$ cat src/rtl/enc42_pkg.sv
// Shared types and code constants for the 4-to-2 encoder with arbitration.
package enc42_pkg;

    localparam int unsigned CODE_W = 2;
    localparam int unsigned REQ_W  = 4;

    typedef logic [CODE_W-1:0] code_t;
    typedef logic [REQ_W-1:0]  req_t;

    localparam code_t C_Q0 = 2'b00;
    localparam code_t C_Q1 = 2'b01;
    localparam code_t C_Q2 = 2'b10;
    localparam code_t C_Q3 = 2'b11;

endpackage

$ cat src/rtl/enc42_pick.sv
// Masked priority picker: first set request scanning from start, wrapping 3 to 0.
module enc42_pick
    import enc42_pkg::*;
(
    input  req_t  req,
    input  code_t start,
    output code_t win,
    output logic  any,
    output logic  multi
);

    code_t idx;
    logic  found;

    always_comb begin
        win   = C_Q0;
        idx   = C_Q0;
        found = 1'b0;
        for (int k = 0; k < int'(REQ_W); k++) begin
            idx = code_t'(start + code_t'(k));
            if (!found && req[idx]) begin
                win   = idx;
                found = 1'b1;
            end
        end
    end

    assign any   = |req;
    // Clearing the lowest set bit leaves something only when two or more are set.
    assign multi = |(req & req_t'(req - req_t'(1)));

endmodule

$ cat src/rtl/enc42_rr.sv
// Clocked 4-to-2 encoder with valid, multi-hot detect, round-robin/fixed arbitration and sticky error.
module enc42_rr
    import enc42_pkg::*;
#(
    parameter bit RR_EN     = 1'b1,
    parameter bit HOLD_LAST = 1'b1
) (
    input  logic       CLK,
    input  logic       RSTB,
    input  logic       EN,
    input  logic [3:0] D,
    input  logic       CLR,
    output logic       OUT1,
    output logic       OUT2,
    output logic       VLD,
    output logic       MULTI,
    output logic       ERR
);

    code_t code_q, code_d;
    code_t ptr_q, ptr_d;
    logic  vld_q, vld_d;
    logic  multi_q, multi_d;
    logic  err_q, err_d;

    code_t pick_start;
    code_t pick_win;
    logic  pick_any;
    logic  pick_multi;

    assign pick_start = RR_EN ? ptr_q : C_Q0;

    enc42_pick u_pick (
        .req   (req_t'(D)),
        .start (pick_start),
        .win   (pick_win),
        .any   (pick_any),
        .multi (pick_multi)
    );

    always_ff @(posedge CLK or negedge RSTB) begin
        if (!RSTB) begin
            code_q  <= C_Q0;
            ptr_q   <= C_Q0;
            vld_q   <= 1'b0;
            multi_q <= 1'b0;
            err_q   <= 1'b0;
        end else begin
            code_q  <= code_d;
            ptr_q   <= ptr_d;
            vld_q   <= vld_d;
            multi_q <= multi_d;
            err_q   <= err_d;
        end
    end

    always_comb begin
        code_d  = code_q;
        ptr_d   = ptr_q;
        vld_d   = 1'b0;
        multi_d = 1'b0;
        if (EN) begin
            if (pick_any) begin
                code_d  = pick_win;
                vld_d   = 1'b1;
                multi_d = pick_multi;
                if (RR_EN) begin
                    ptr_d = code_t'(pick_win + code_t'(1));
                end
            end else if (!HOLD_LAST) begin
                code_d = C_Q0;
            end
        end
    end

    // A multi-hot sample beats a same-cycle clear.
    always_comb begin
        err_d = err_q;
        if (CLR) begin
            err_d = 1'b0;
        end
        if (EN && pick_multi) begin
            err_d = 1'b1;
        end
    end

    assign OUT1  = code_q[1];
    assign OUT2  = code_q[0];
    assign VLD   = vld_q;
    assign MULTI = multi_q;
    assign ERR   = err_q;

endmodule
$ cat config.mk
export PLATFORM = asap7
export DESIGN_NAME = enc42_rr
export DESIGN_NICKNAME = d
export VERILOG_FILES = /design/src/rtl/enc42_pkg.sv /design/src/rtl/enc42_pick.sv /design/src/rtl/enc42_rr.sv
export SDC_FILE = /design/constraint.sdc
export NUM_CORES = 1
export LEC_CHECK = 0
export ABC_AREA = 1
export BUFFER_PORTS_ARGS = -buffer_cell BUFx4_ASAP7_75t_R
export CORE_AREA = 2 2 6.5 6.7
export CORNER = TC
export DETAILED_ROUTE_END_ITERATION = 7
export DIE_AREA = 0 0 8.5 8.7
export HOLD_SLACK_MARGIN = 8.0
export PLACE_DENSITY_LB_ADDON = 0.08
export SLEW_MARGIN = 10
export SYNTH_ARGS = -nofsm -noshare
export SYNTH_HDL_FRONTEND = slang
export SYNTH_HIERARCHICAL = 1
export SYNTH_MINIMUM_KEEP_SIZE = 0
export SYNTH_SLANG_ARGS = --single-unit
export TNS_END_PERCENT = 30
$ cat constraint.sdc
# times in ps, capacitances in fF
create_clock -name CLK -period 340 [get_ports CLK]
set_input_delay 34 -clock CLK [delete_from_list [all_inputs] [get_ports CLK]]
set_output_delay 34 -clock CLK [all_outputs]
set_load 2 [all_outputs]
==> flow_results.org, run 1 <==
** Power
- Summed over all nets, the switching power comes to 0.123 mW.
- Net switching fraction of the power :: 50.8%
- Clock network fraction of total power :: 8.6%
- Static leakage :: 8.05 nW
- Overall power consumption after layout is estimated at 0.242 mW.
- Areal power density over the cells :: 18800 nW/um^2
- Internal power comes to 0.119 mW.
- In this run, the combinational gates consume 75.1% of the power.
- IR analysis of the VDD net gives a maximum drop of 4.99 mV.
- Sequential cells account for 16.3% of the total power.

** Logic synthesis
- For this run, the leading register cell type out of synthesis is DFFASRHQNx1.
- Arithmetic-cell share of the synthesized area counting full adders, half adders and majority gates :: 0%
- Sequential fraction of the synthesis area :: 25.9%
- Number of distinct library cells after synthesis :: 22
- Xor and xnor fraction of the mapped netlist area :: 4.97%
- Share of the synthesized area in compound gates (AO/OA/AOI/OAI) :: 18.6%
- After Yosys synthesis, and, or, nand and nor cells account for 37.5% of the synthesized area.
- The synthesized netlist occupies a cell area of 10.3 um^2.
- The Yosys step of the flow raised 33 warnings.
- Number of storage elements in the synthesis netlist :: 7
- Average size of a mapped cell :: 0.117 um^2
- For this run, asynchronously set or reset flops after synthesis account for 100%.
- Synthesis produced 88 cells.
- After synthesis, the largest family of logic cells by area is simple AND/OR/NAND/NOR gates.

** STA
- Post-route minimum period :: 316 ps
- Based on the critical path, the design can be clocked at up to 3.17 GHz.
- The number of hold violations in the final report was 0.
- The number of pins exceeding their max-slew limit in the final report is 0.
- Endpoints failing setup :: 0
- Worst-case headroom to the max-slew limit :: 80.0%
- Final total negative setup slack :: 0 ps
- Setup repair after global routing left no endpoint under its margin.
- Worst-case clock skew :: 1.74 ps
- Share of the clock period used by the worst path after layout :: 92.9%
- Worst Max-Slew Pin Slew :: 63.9 ps
- Smallest hold slack :: 24.1 ps

** Route
- The first routing iteration left 15 violations.
- Average vias per placed instance :: 5.01
- Once detail routing completed, the nets flagged for antenna violations numbered 0.
- Detailed-routed wire length on M3 :: 76 um
- The final layout contains routed wiring with a total length of 166 um.
- Before antenna repair, the detailed router went through 4 iterations.
- Avg WL per Cell :: 1.15 um
- Detailed routing placed a total of 9 um of wire on M4.
- Detailed-route via count :: 721
- In the routed design, unresolved DRC markers number 0.
- Length of routed wiring on M2 :: 69 um

** Clocking
- CTS built an H-tree with a depth of 1.
- In this run, CTS created clock tree buffers numbering 3.
- Post-CTS setup buffer count :: 0
- Counting every sink on the clock net gives 7.
- The number of gates resized after CTS was 0.
- The tree is rooted in a BUFx2.
- Clock-pin slew was measured on the worst setup and hold paths at 15 ps.
- CTS tree :: done
- Counting along the longest clock path gives a buffer depth of 2.
- Clock latency on the worst-skew pair :: 37 ps

** Min path
- Class of the worst hold path :: in -> async

** Worst setup path
- Setup CP Type :: reg -> reg
- Highest net fanout along the worst path :: 7
- Worst Setup EP :: pick_start[0]
- Worst setup SP type :: flip-flop
- The worst setup path is captured at a flip-flop.
- For this design, the slowest cell found on the critical path is DFFASRHQNx1.
- Critical path data arrival time :: 337 ps
- Cell depth of the worst flop-to-flop path :: 11
- Required time of the critical path :: 361 ps
- Stages on worst setup path :: 11
- The critical path goes through INVx1 > BUFx3 > XOR2x1 > OAI21x1 > NAND2x1 > NOR2x1 > NOR2x1 > NOR2x1 > INVx1 > NOR2x1 > NOR2x2.
- The critical path contains buffers and inverters numbering 3 combined.
- For this run, the slowest stage of the critical path takes 56 ps.
- Most frequent cell on the critical path :: NOR2x1
- Reg-to-reg critical path startpoint :: pick_start[0]
- The cell family contributing the most delay on the critical path is simple AND/OR/NAND/NOR gates.
- Crit Reg-Reg Endpoint :: pick_start[0]
- The most critical setup path has its startpoint at pick_start[0].
- Setup slack on the worst reg-to-reg path comes out at 24 ps.

** Floorplanning
- Die boundary width :: 8.50 um
- The initialized floorplan defines 16 standard-cell rows.
- Vertical die dimension :: 8.70 um
- In this run the count of I/O pins placed on the die edge is 13.
- Area of the core :: 19.1 um^2
- For this configuration, the core starts out at a cell density of 53.7%.
- Die area :: 74.0 um^2

** Global routing
- Total overflow reported by the global router :: 0
- For this run, the total global-route usage over all layers was measured as 2.96%.
- Via count of the first global-routing pass :: 656
- Entering global routing, the biggest net connects 8 pins.
- The first global-routing pass estimated 282 um of wire.

** Layout
- After filler insertion, the fill cell instance count of the layout stands at 119.
- NumNets Final :: 121
- Cells with a size suffix above 1 make up 25.9% of the layout.
- End-of-flow core utilization :: 67.4%
- Number of antenna diodes :: 0
- The area growth from synthesis to layout is 25.6%.

** Placed design
- Detailed placement finished with a half-perimeter wire length of 144 um.
- In this run the tool buffered the top-level ports with 12 buffer cells.
- GPL Wtd Cong :: 0.506

** Status
- The run finished with clean final reports.

** Run
- Across the run, the number of max-cap violations was 0.
==> sequential cells by signal, summed over array words and instances (netlist names) <==
signal	cells
VLD	1
ERR	1
code_q	2
pick_start	2
MULTI	1
==> cells in the mapped netlist, types with 2 or more instances <==
cell type     n  share of area (%)
INVx1        19                8.1
NOR2x1       15                 13
NAND2x1      14                 12
OAI21x1       9                 10
DFFASRHQNx1   7                 26
AOI21x1       5                5.7
AND2x2        2                1.7
NAND2x2       2                2.8
NOR2x2        2                2.8
==> worst min path at each step <==
stage,startpoint,slack [ps],to,cells after the start
after floorplan,RSTB,13,ERR,0
after global placement,RSTB,35,code_q[1],1
after detailed placement,RSTB,35,code_q[1],1
after CTS,RSTB,8,code_q[1],2
after global routing,RSTB,23,code_q[1],3
final,RSTB,24,code_q[1],3
==> power groups by stage <==
| stage | combinational [mW] | clock (mW) | sequential (mW) |
|---|---|---|---|
| floorplan | 0.165 | 0 | 0.0395 |
| global placement | 0.180 | 0 | 0.0398 |
| detailed placement | 0.182 | 0 | 0.0401 |
| CTS | 0.183 | 0.0212 | 0.0396 |
| global route | 0.190 | 0.0223 | 0.0400 |
| finish | 0.182 | 0.0208 | 0.0395 |
==> cell usage in the layout (no fill, tap or decap), types with 2 or more instances in the layout <==
| cell | Yosys | routed |
|---|---|---|
| NAND2x1 | 14 | 14 |
| BUFx4 | 0 | 12 |
| OAI21x1 | 9 | 9 |
| AOI21x1 | 5 | 5 |
| AND2x2 | 2 | 2 |
| BUFx2 | 0 | 6 |
| DFFASRHQNx1 | 7 | 7 |
| NOR2x1 | 15 | 15 |
| INVx1 | 19 | 19 |
| NAND2x2 | 2 | 2 |
| NOR2x2 | 2 | 2 |
| TIEHIx1 | 1 | 7 |
| BUFx3 | 0 | 2 |
==> cell families (layout without fill, tap and decap cells) <==
logic type / count (synthesis) / after routing
buf+inv: 22 / 40
xor+xnor: 3 / 3
compound gates: 16 / 16
flops: 7 / 7
other cells: 1 / 7
simple gates: 39 / 39
==> through the flow <==
step	instance area (um^2)	std cells	worst slack (ps)
2_1_floorplan	10.5	94	47.3
3_3_place_gp	12.5	138	25.5
3_5_place_dp	12.5	138	21.5
4_1_cts	12.8	143	22.7
5_1_grt	12.9	144	10.8
6_report	12.9	144	24.1
==> cell type report <==
cell class | count | area [um^2] | area share, %
multi-input cells | 58 | 6.27 | 48.6
flip-flops and latches | 7 | 2.65 | 20.6
repair buffers | 16 | 1.55 | 12.0
well taps | 32 | 0.933 | 7.24
inverters | 20 | 0.889 | 6.90
tie cells | 7 | 0.306 | 2.38
clock buffers | 4 | 0.292 | 2.26
==> worst reg2reg max path: stages (launching register included) <==
cell         delay [ps]
DFFASRHQNx1          56
INVx1                35
BUFx3                38
XOR2x1               31
OAI21x1              22
NAND2x1              19
NOR2x1               19
NOR2x1               16
NOR2x1               15
INVx1                18
NOR2x1               20
NOR2x2               12
==> timing repair <==
item                                    4_1_cts  5_1_grt
hold buffers                                  1        1
hold endpoints to repair                      7        4
endpoints found under the setup margin        0        0
==> routing by layer <==
layer,vias up,GRT usage (%),share of wire (%)
M7,-,0,0
M6,0,0,0
M5,0,1.60,6.0
M4,13,1.20,5.4
M3,26,5.22,46
M2,382,6.57,42
M1,300,-,-
Note: power is estimated with default switching activity, not from simulation.
==> run 2, diff against run 1 <==
--- a/config.mk
+++ b/config.mk
@@ -7,10 +7,10 @@
 export LEC_CHECK = 0
 export ABC_AREA = 1
 export BUFFER_PORTS_ARGS = -buffer_cell BUFx4_ASAP7_75t_R
-export CORE_AREA = 2 2 6.5 6.7
+export CORE_AREA = 2 2 6.3 6.5
 export CORNER = TC
 export DETAILED_ROUTE_END_ITERATION = 7
-export DIE_AREA = 0 0 8.5 8.7
+export DIE_AREA = 0 0 8.3 8.5
 export HOLD_SLACK_MARGIN = 8.0
 export PLACE_DENSITY_LB_ADDON = 0.08
 export SLEW_MARGIN = 10
@@ -19,4 +19,3 @@
 export SYNTH_HIERARCHICAL = 1
 export SYNTH_MINIMUM_KEEP_SIZE = 0
 export SYNTH_SLANG_ARGS = --single-unit
-export TNS_END_PERCENT = 30
==> constraint.sdc (replaced) <==
# times in ps, capacitances in fF
create_clock -name CLK -period 400 [get_ports CLK]
set_input_delay 40 -clock CLK [delete_from_list [all_inputs] [get_ports CLK]]
set_output_delay 40 -clock CLK [all_outputs]
set_load 2 [all_outputs]
==> flow_results.org, run 2 (synthesized netlist as in run 1, its figures left out) <==
** Status
- Run status :: complete, no violations

** Global routing
- Entering global routing, the biggest net connects 12 pins.
- Global routing used 3.08% of the available tracks.
- Via count of the first global-routing pass :: 699
- The first global-routing pass estimated 277 um of wire.
- Total overflow reported by the global router :: 0

** Floorplanning
- The initial utilization of the core area, before any placement, comes to 56.4%.
- The die covers 70.6 um^2.
- Vertical die dimension :: 8.50 um
- Area of the core :: 18.2 um^2
- Measured along the x axis, the die boundary spans 8.30 um.
- 13 I/O pins were placed.
- After floorplanning, the core was divided into 16 placement rows.

** Placed design
- Once detailed placement completed, the half-perimeter wirelength came to 145 um.
- The count of buffers added on input and output ports is 12.
- Dpl cells :: 137
- GPL Wtd Cong :: 0.518

** Min path
- Class of the worst hold path :: in -> async

** Route
- Avg WL per Cell :: 1.13 um
- Number of detailed-route iterations in the first pass :: 3
- For this block, the via count after detailed routing is 685.
- After detailed routing, the number of vias per cell comes to 4.82.
- In the routed design, unresolved DRC markers number 0.
- Wire length after detailed routing :: 161 um
- Once detail routing completed, the nets flagged for antenna violations numbered 0.
- First-iteration detailed-routing DRC count :: 15

** Layout
- Ratio of cells with drive above 1 in the final layout :: 24.5%
- Cells fill 70.0% of the core in the end.
- Top library cells by usage in the layout, fill and taps aside :: 19 x INVx1, 15 x NOR2x1, 14 x NAND2x1
- Compared with the post-synthesis result, the final layout area differs by 24.0%.
- Once layout is complete, the cells apart from fillers number 142.
- For this run, the post-layout net count is 119.
- 0 antenna diodes ended up in the layout.
- Most common library cell in the layout ignoring fill and taps :: INVx1

** Clocking
- Clock-pin slew was measured on the worst setup and hold paths at 15 ps.
- Clock tree synthesis found a total of 7 sinks.
- CTS Root Cell :: BUFx2
- Total clock buffers created by CTS :: 3
- Post-cts repair resize count :: 0
- The clock passes through at most 2 buffers.
- Maximum level of the CTS H-tree :: 1
- Clock latency on the worst-skew pair, taken at its later pin, is 37 ps.
- CTS tree :: done

** Worst setup path
- Required time of the critical path :: 419 ps
- Critical path data arrival time :: 356 ps
- Critical path cell sequence :: INVx1 > INVx2 > NAND2x1 > NAND2x2 > NAND2x1 > NAND2x1 > OAI21x1 > NOR2x1 > NOR2x1 > XNOR2x2 > OAI21x1
- Element type at the critical path end :: flip-flop
- Most frequent cell on the critical path :: NAND2x1
- The largest individual stage delay along the critical path comes from the cell DFFASRHQNx1.
- The largest single stage delay on the critical path is 55 ps.
- The worst setup path is launched from a flip-flop.
- Setup CP Type :: reg -> reg
- In this run the worst path has a maximum fanout of 11.
- Crit path buffers/inverters :: 2
- On the critical path the largest part of the delay comes from simple AND/OR/NAND/NOR gates.

** STA
- Max-slew violation total from the final report :: 0
- Worst-case headroom to the max-slew limit :: 66.4%
- Post-route minimum period :: 338 ps
- For the final database, setup skew stands at 1.84 ps.
- Setup repair after global routing missed its margin :: no
- Endpoints failing setup :: 0
- Maximum clock rate :: 2.96 GHz
- Share of the clock period used by the worst path after layout :: 84.4%
- At the pin with the least slew margin, the transition time is 107 ps.
- The number of hold violations in the final report is 0.
- Adding up every negative setup slack in the final design gives 0 ps.

** Run
- Number of max-cap violations :: 0

** Power
- Static leakage :: 7.88 nW
- Highest ir drop seen on vdd :: 3.35 mV
- Areal power density over the cells :: 16000 nW/um^2
==> run 2: changes by cell type in the layout (fill, tap and decap cells not counted) <==
cell / delta
BUFx3: -1
BUFx2: -1
==> run 2: final cells by class <==
class / count / area, um^2
Timing Repair Buffer: 14 / 1.39
Multi-Input combinational cell: 58 / 6.27
Clock buffer: 4 / 0.292
Tap cell: 32 / 0.933
Fill cell: 114 / 5.47
Inverter: 20 / 0.889
Tie cell: 7 / 0.306
Sequential cell: 7 / 2.65
==> run 2: power breakdown <==
part	total [mW]	internal (mW)	switching, mW
Clock	0.0178	0.0100	0.00773
Combinational	0.152	0.0598	0.0919
Sequential	0.0336	0.0295	0.00414
==> run 2: stage by stage <==
step	power [mW]	cell area [um^2]	setup slack (ps)	hold slack, ps
final	0.203	12.7	62.3	14.0
after global routing	0.212	12.7	44.3	13.1
after CTS	0.204	12.7	59.7	14.5
after detailed placement	0.187	12.4	55.1	41.3
after global placement	0.185	12.4	61.6	40.9
after floorplan	0.173	10.5	107	18.8
==> run 2: path summary, 6_finish.rpt <==
check | startpoint | end | slack (ps) | cells past startpoint
min reg2reg | ERR | ERR | 69 | 2
max reg2reg | pick_start[0] | pick_start[1] | 62 | 11
min in group CLK | CLR | ERR | 33 | 3
min | RSTB | code_q[1] | 14 | 2
max | pick_start[0] | pick_start[1] | 62 | 11
max in group asynchronous | RSTB | ERR | 370 | 2
==> run 2: what timing repair did <==
item | CTS | global route
setup buffers | 0 | 0
hold buffers | 1 | 0
endpoints found under the hold margin | 7 | 0
endpoints found under the setup margin | 0 | 0
==> run 2: per-layer routing <==
layer / share of wire, % / track usage (%) / up-vias / routed length, um
M3: 48 / 6.03 / 20 / 77
M5: 6.2 / 1.70 / 0 / 10
M7: 0 / 0 / - / 0
M1: - / - / 294 / -
M6: 0 / 0 / 0 / 0
M2: 40 / 6.11 / 361 / 65
M4: 5.0 / 1.17 / 10 / 8
==> run 3, diff against run 2 <==
--- a/config.mk
+++ b/config.mk
@@ -5,12 +5,12 @@
 export SDC_FILE = /design/constraint.sdc
 export NUM_CORES = 1
 export LEC_CHECK = 0
-export ABC_AREA = 1
+export ABC_AREA = 0
 export BUFFER_PORTS_ARGS = -buffer_cell BUFx4_ASAP7_75t_R
-export CORE_AREA = 2 2 6.3 6.5
+export CORE_AREA = 2 2 6.1 6.3
 export CORNER = TC
 export DETAILED_ROUTE_END_ITERATION = 7
-export DIE_AREA = 0 0 8.3 8.5
+export DIE_AREA = 0 0 8.1 8.3
 export HOLD_SLACK_MARGIN = 8.0
 export PLACE_DENSITY_LB_ADDON = 0.08
 export SLEW_MARGIN = 10
==> constraint.sdc (replaced) <==
# times in ps, capacitances in fF
create_clock -name CLK -period 330 [get_ports CLK]
set_input_delay 33 -clock CLK [delete_from_list [all_inputs] [get_ports CLK]]
set_output_delay 33 -clock CLK [all_outputs]
set_load 2 [all_outputs]
==> flow_results.org, run 3 <==
** Worst setup path
- At the worst endpoint, the required time is 350 ps.
- The worst setup path is launched from a flip-flop.
- The critical path is of the reg -> reg type.
- Data arrives at the worst endpoint at 285 ps.
- In this run the critical register-to-register path is launched from pick_start[0].
- Internal reg-to-reg setup slack :: 66 ps
- Element type at the critical path end :: flip-flop
- Of all nets on the critical path, the largest fanout is 3.
- The endpoint identified for the worst register-to-register timing path is pick_start[1].
- Cell depth of the worst flop-to-flop path :: 8

** STA
- Number of endpoints with negative hold slack in the final report :: 0
- Setup repair after global routing left no endpoint under its margin.
- Worst-case headroom to the max-slew limit :: 81.6%
- Clock skew on the completed layout was measured at 1.53 ps.
- The smallest clock period supported by the final layout is computed as 264 ps.
- Worst Max-Slew Pin Slew :: 59.0 ps
- Setup violations remaining at the end of the flow were counted as 0.
- Slack of the critical path :: 65.5 ps
- After routing, the total negative slack on setup checks comes to 0 ps.
- Of the available clock period, the critical path in the final layout requires 80.1%.
- Smallest hold slack :: 23.7 ps
- Static timing analysis puts the maximum clock frequency at 3.78 GHz.
- The number of pins exceeding their max-slew limit in the final report was 0.

** Route
- For this block, the via count after detailed routing is 426.
- In the routed design, unresolved DRC markers number 0.
- After the first detailed-routing iteration, the DRC count stood at 15.
- After detailed routing, the average wire length per cell comes to 1.04 um.
- For this run, the detailed router's first-pass iteration total came to 2.
- After detailed routing, the number of vias per cell comes to 4.30.
- The final layout contains routed wiring with a total length of 103 um.
- Number of antenna-violating nets in the routed design :: 0

** Clocking
- Clock tree synthesis inserted a total of 3 buffers.
- In this run the clock root is driven by a BUFx2.
- In this run the number of H-tree levels came out at 1.
- In this run the post-CTS setup repair buffer count came out at 0.
- Clock tree synthesis found a total of 7 sinks.
- The later pin in the worst-skew pair is clocked with a latency of 36 ps.
- Clock-pin slew of the registers on the worst-case setup and hold paths :: 14 ps
- TritonCTS built the clock tree.
- CTS max path bufs :: 2

** Floorplanning
- From bottom edge to top edge, the die measures 8.30 um.
- The floorplan step set the die width to 8.10 um.
- I/O pin count :: 13
- The region available for standard cell placement spans 16.2 um^2.
- Once the floorplan was initialized, standard cells occupied 36.9% of the core.
- Die area :: 67.2 um^2
- Row generation in the floorplan step produced 15 rows.

** Power
- The worst-case IR drop observed on VDD is 2.93 mV.
- Static leakage :: 5.39 nW
- The design draws 0.0967 mW.
- Dividing total power by cell area gives a power density of 11200 nW/um^2.

** Status
- Run status :: complete, no violations

** Layout
- NumNets Final :: 78
- End-of-flow core utilization :: 53.3%
- With fillers left out, the area of the finished cells amounts to 8.63 um^2.
- From synthesis to final layout, the design area changed by 44.4%.
- Of the cells placed in the final design, the portion with a size suffix greater than 1 is 39.1%.
- Leaving out fill and tap cells, the most frequent cells in the layout are 12 x INVx1, 12 x BUFx4, 7 x DFFASRHQNx1, 7 x TIEHIx1, 6 x BUFx2.
- Number of antenna diodes :: 0
- Once layout is complete, the cells apart from fillers number 99.

** Min path
- The worst hold path belongs to the class in -> async.

** Global routing
- The first global-routing pass estimated 177 um of wire.
- Global routing finished with a remaining overflow of 0.
- Entering global routing, the biggest net connects 8 pins.
- The via count of the first global-routing pass came to 431.
- Global routing consumed, over all layers together, 2.10% of the routing resources.

** Logic synthesis
- In this run the mean area of a mapped cell was 0.130 um^2.
- Synth cell count leaders :: 12 x INVx1, 7 x DFFASRHQNx1, 3 x AND3x1, 3 x AO21x1, 3 x AOI21x1
- Summed over all instances, the cell type with the most area after synthesis is DFFASRHQNx1.
- Fraction of synthesis flops using an asynchronous set or reset pin :: 100%
- Netlist area before placement :: 5.98 um^2
- Sorting the synthesized cells by area gives the leading types as DFFASRHQNx1 44%, INVx1 8.8%, AOI21x1 5.9%.
- Number of storage elements in the synthesis netlist :: 7
- YS warnings :: 33
- Sequential cells were found to cover 44.4% of the synthesized design area.
- Yosys top cell area share :: 44.4%
- Commonest register cell after synthesis :: DFFASRHQNx1
- The synthesized netlist contains 19 unique library cells.
- Yosys instantiated no cell more often than INVx1.
- Post-Syn Instances :: 46

** Placed design
- Port buffering added 12 buffers.
- Pre-CTS setup slack :: 66.8 ps
- Post-detailed-placement cell area :: 8.19 um^2
- At the end of routability-driven placement, the weighted congestion stood at 0.504.
- Total half-perimeter wirelength after legalization and detailed placement :: 92.6 um
- Dpl cells :: 93

** Run
- Number of max-cap violations :: 0
## run 3: cell count changes after synthesis, sizes merged, moves of 3 or more
| cell | before | now |
|---|---|---|
| AND2 | 3 | 0 |
| AO21 | 0 | 3 |
| INV | 20 | 13 |
| NAND2 | 16 | 1 |
| NOR2 | 17 | 1 |
| OAI21 | 9 | 2 |
## run 3: what timing repair did
item | in CTS | in global routing
gates resized for setup | 0 | 0
endpoints found under the hold margin | 7 | 4
hold buffers | 1 | 1
## run 3: area by class of cell
type	instances	area, um^2
clock buffer	4	0.292
fill	96	7.55
inverter	13	0.583
multi-input combinational	24	2.55
sequential	7	2.65
tap	30	0.875
tie	7	0.306
timing repair buffer	14	1.37
## run 3: worst max-delay path: stages, from the launching register on
cell	delay [ps]
DFFASRHQNx1	65
INVx1	20
INVx1	18
OR3x1	30
OA211x2	38
AOI21x1	16
XOR2x2	24
OR2x2	17
OA21x2	20
## run 3: worst max path at each step
| stage | startpoint | end |
|---|---|---|
| final | pick_start[0] | pick_start[1] |
| after global routing | pick_start[0] | pick_start[1] |
| after floorplan | pick_start[0] | pick_start[1] |
| after detailed placement | pick_start[0] | pick_start[1] |
| after global placement | pick_start[0] | pick_start[1] |
| after CTS | pick_start[0] | pick_start[1] |
## run 3: kinds of logic (layout without fill, tap and decap cells)
family                   Yosys count  count (layout)  synth area share, %
buffers and inverters             14              31                 12.2
AO/OA/AOI/OAI                     13              13                 23.7
AND/OR/NAND/NOR                    9               9                 14.1
flip-flops                         7               7                 44.4
adder cells (fa/ha/maj)            1               1                 2.20
other                              1               7                0.732
XOR/XNOR                           1               1                 2.68
## run 3: routing by layer
metal / track usage [%] / share of wire (%) / routed length, um / vias up
M1: - / - / - / 184
M2: 3.86 / 38 / 39 / 218
M3: 3.44 / 43 / 44 / 16
M4: 1.02 / 9.7 / 10 / 8
M5: 2.24 / 8.7 / 9 / 0
M6: 0 / 0 / 0 / 0
M7: 0 / 0 / 0 / -
## run 3: report_power, final
| part | internal, mW | switching (mW) |
|---|---|---|
| clock network | 0.0122 | 0.00865 |
| registers | 0.0297 | 0.00212 |
| logic | 0.0228 | 0.0211 |
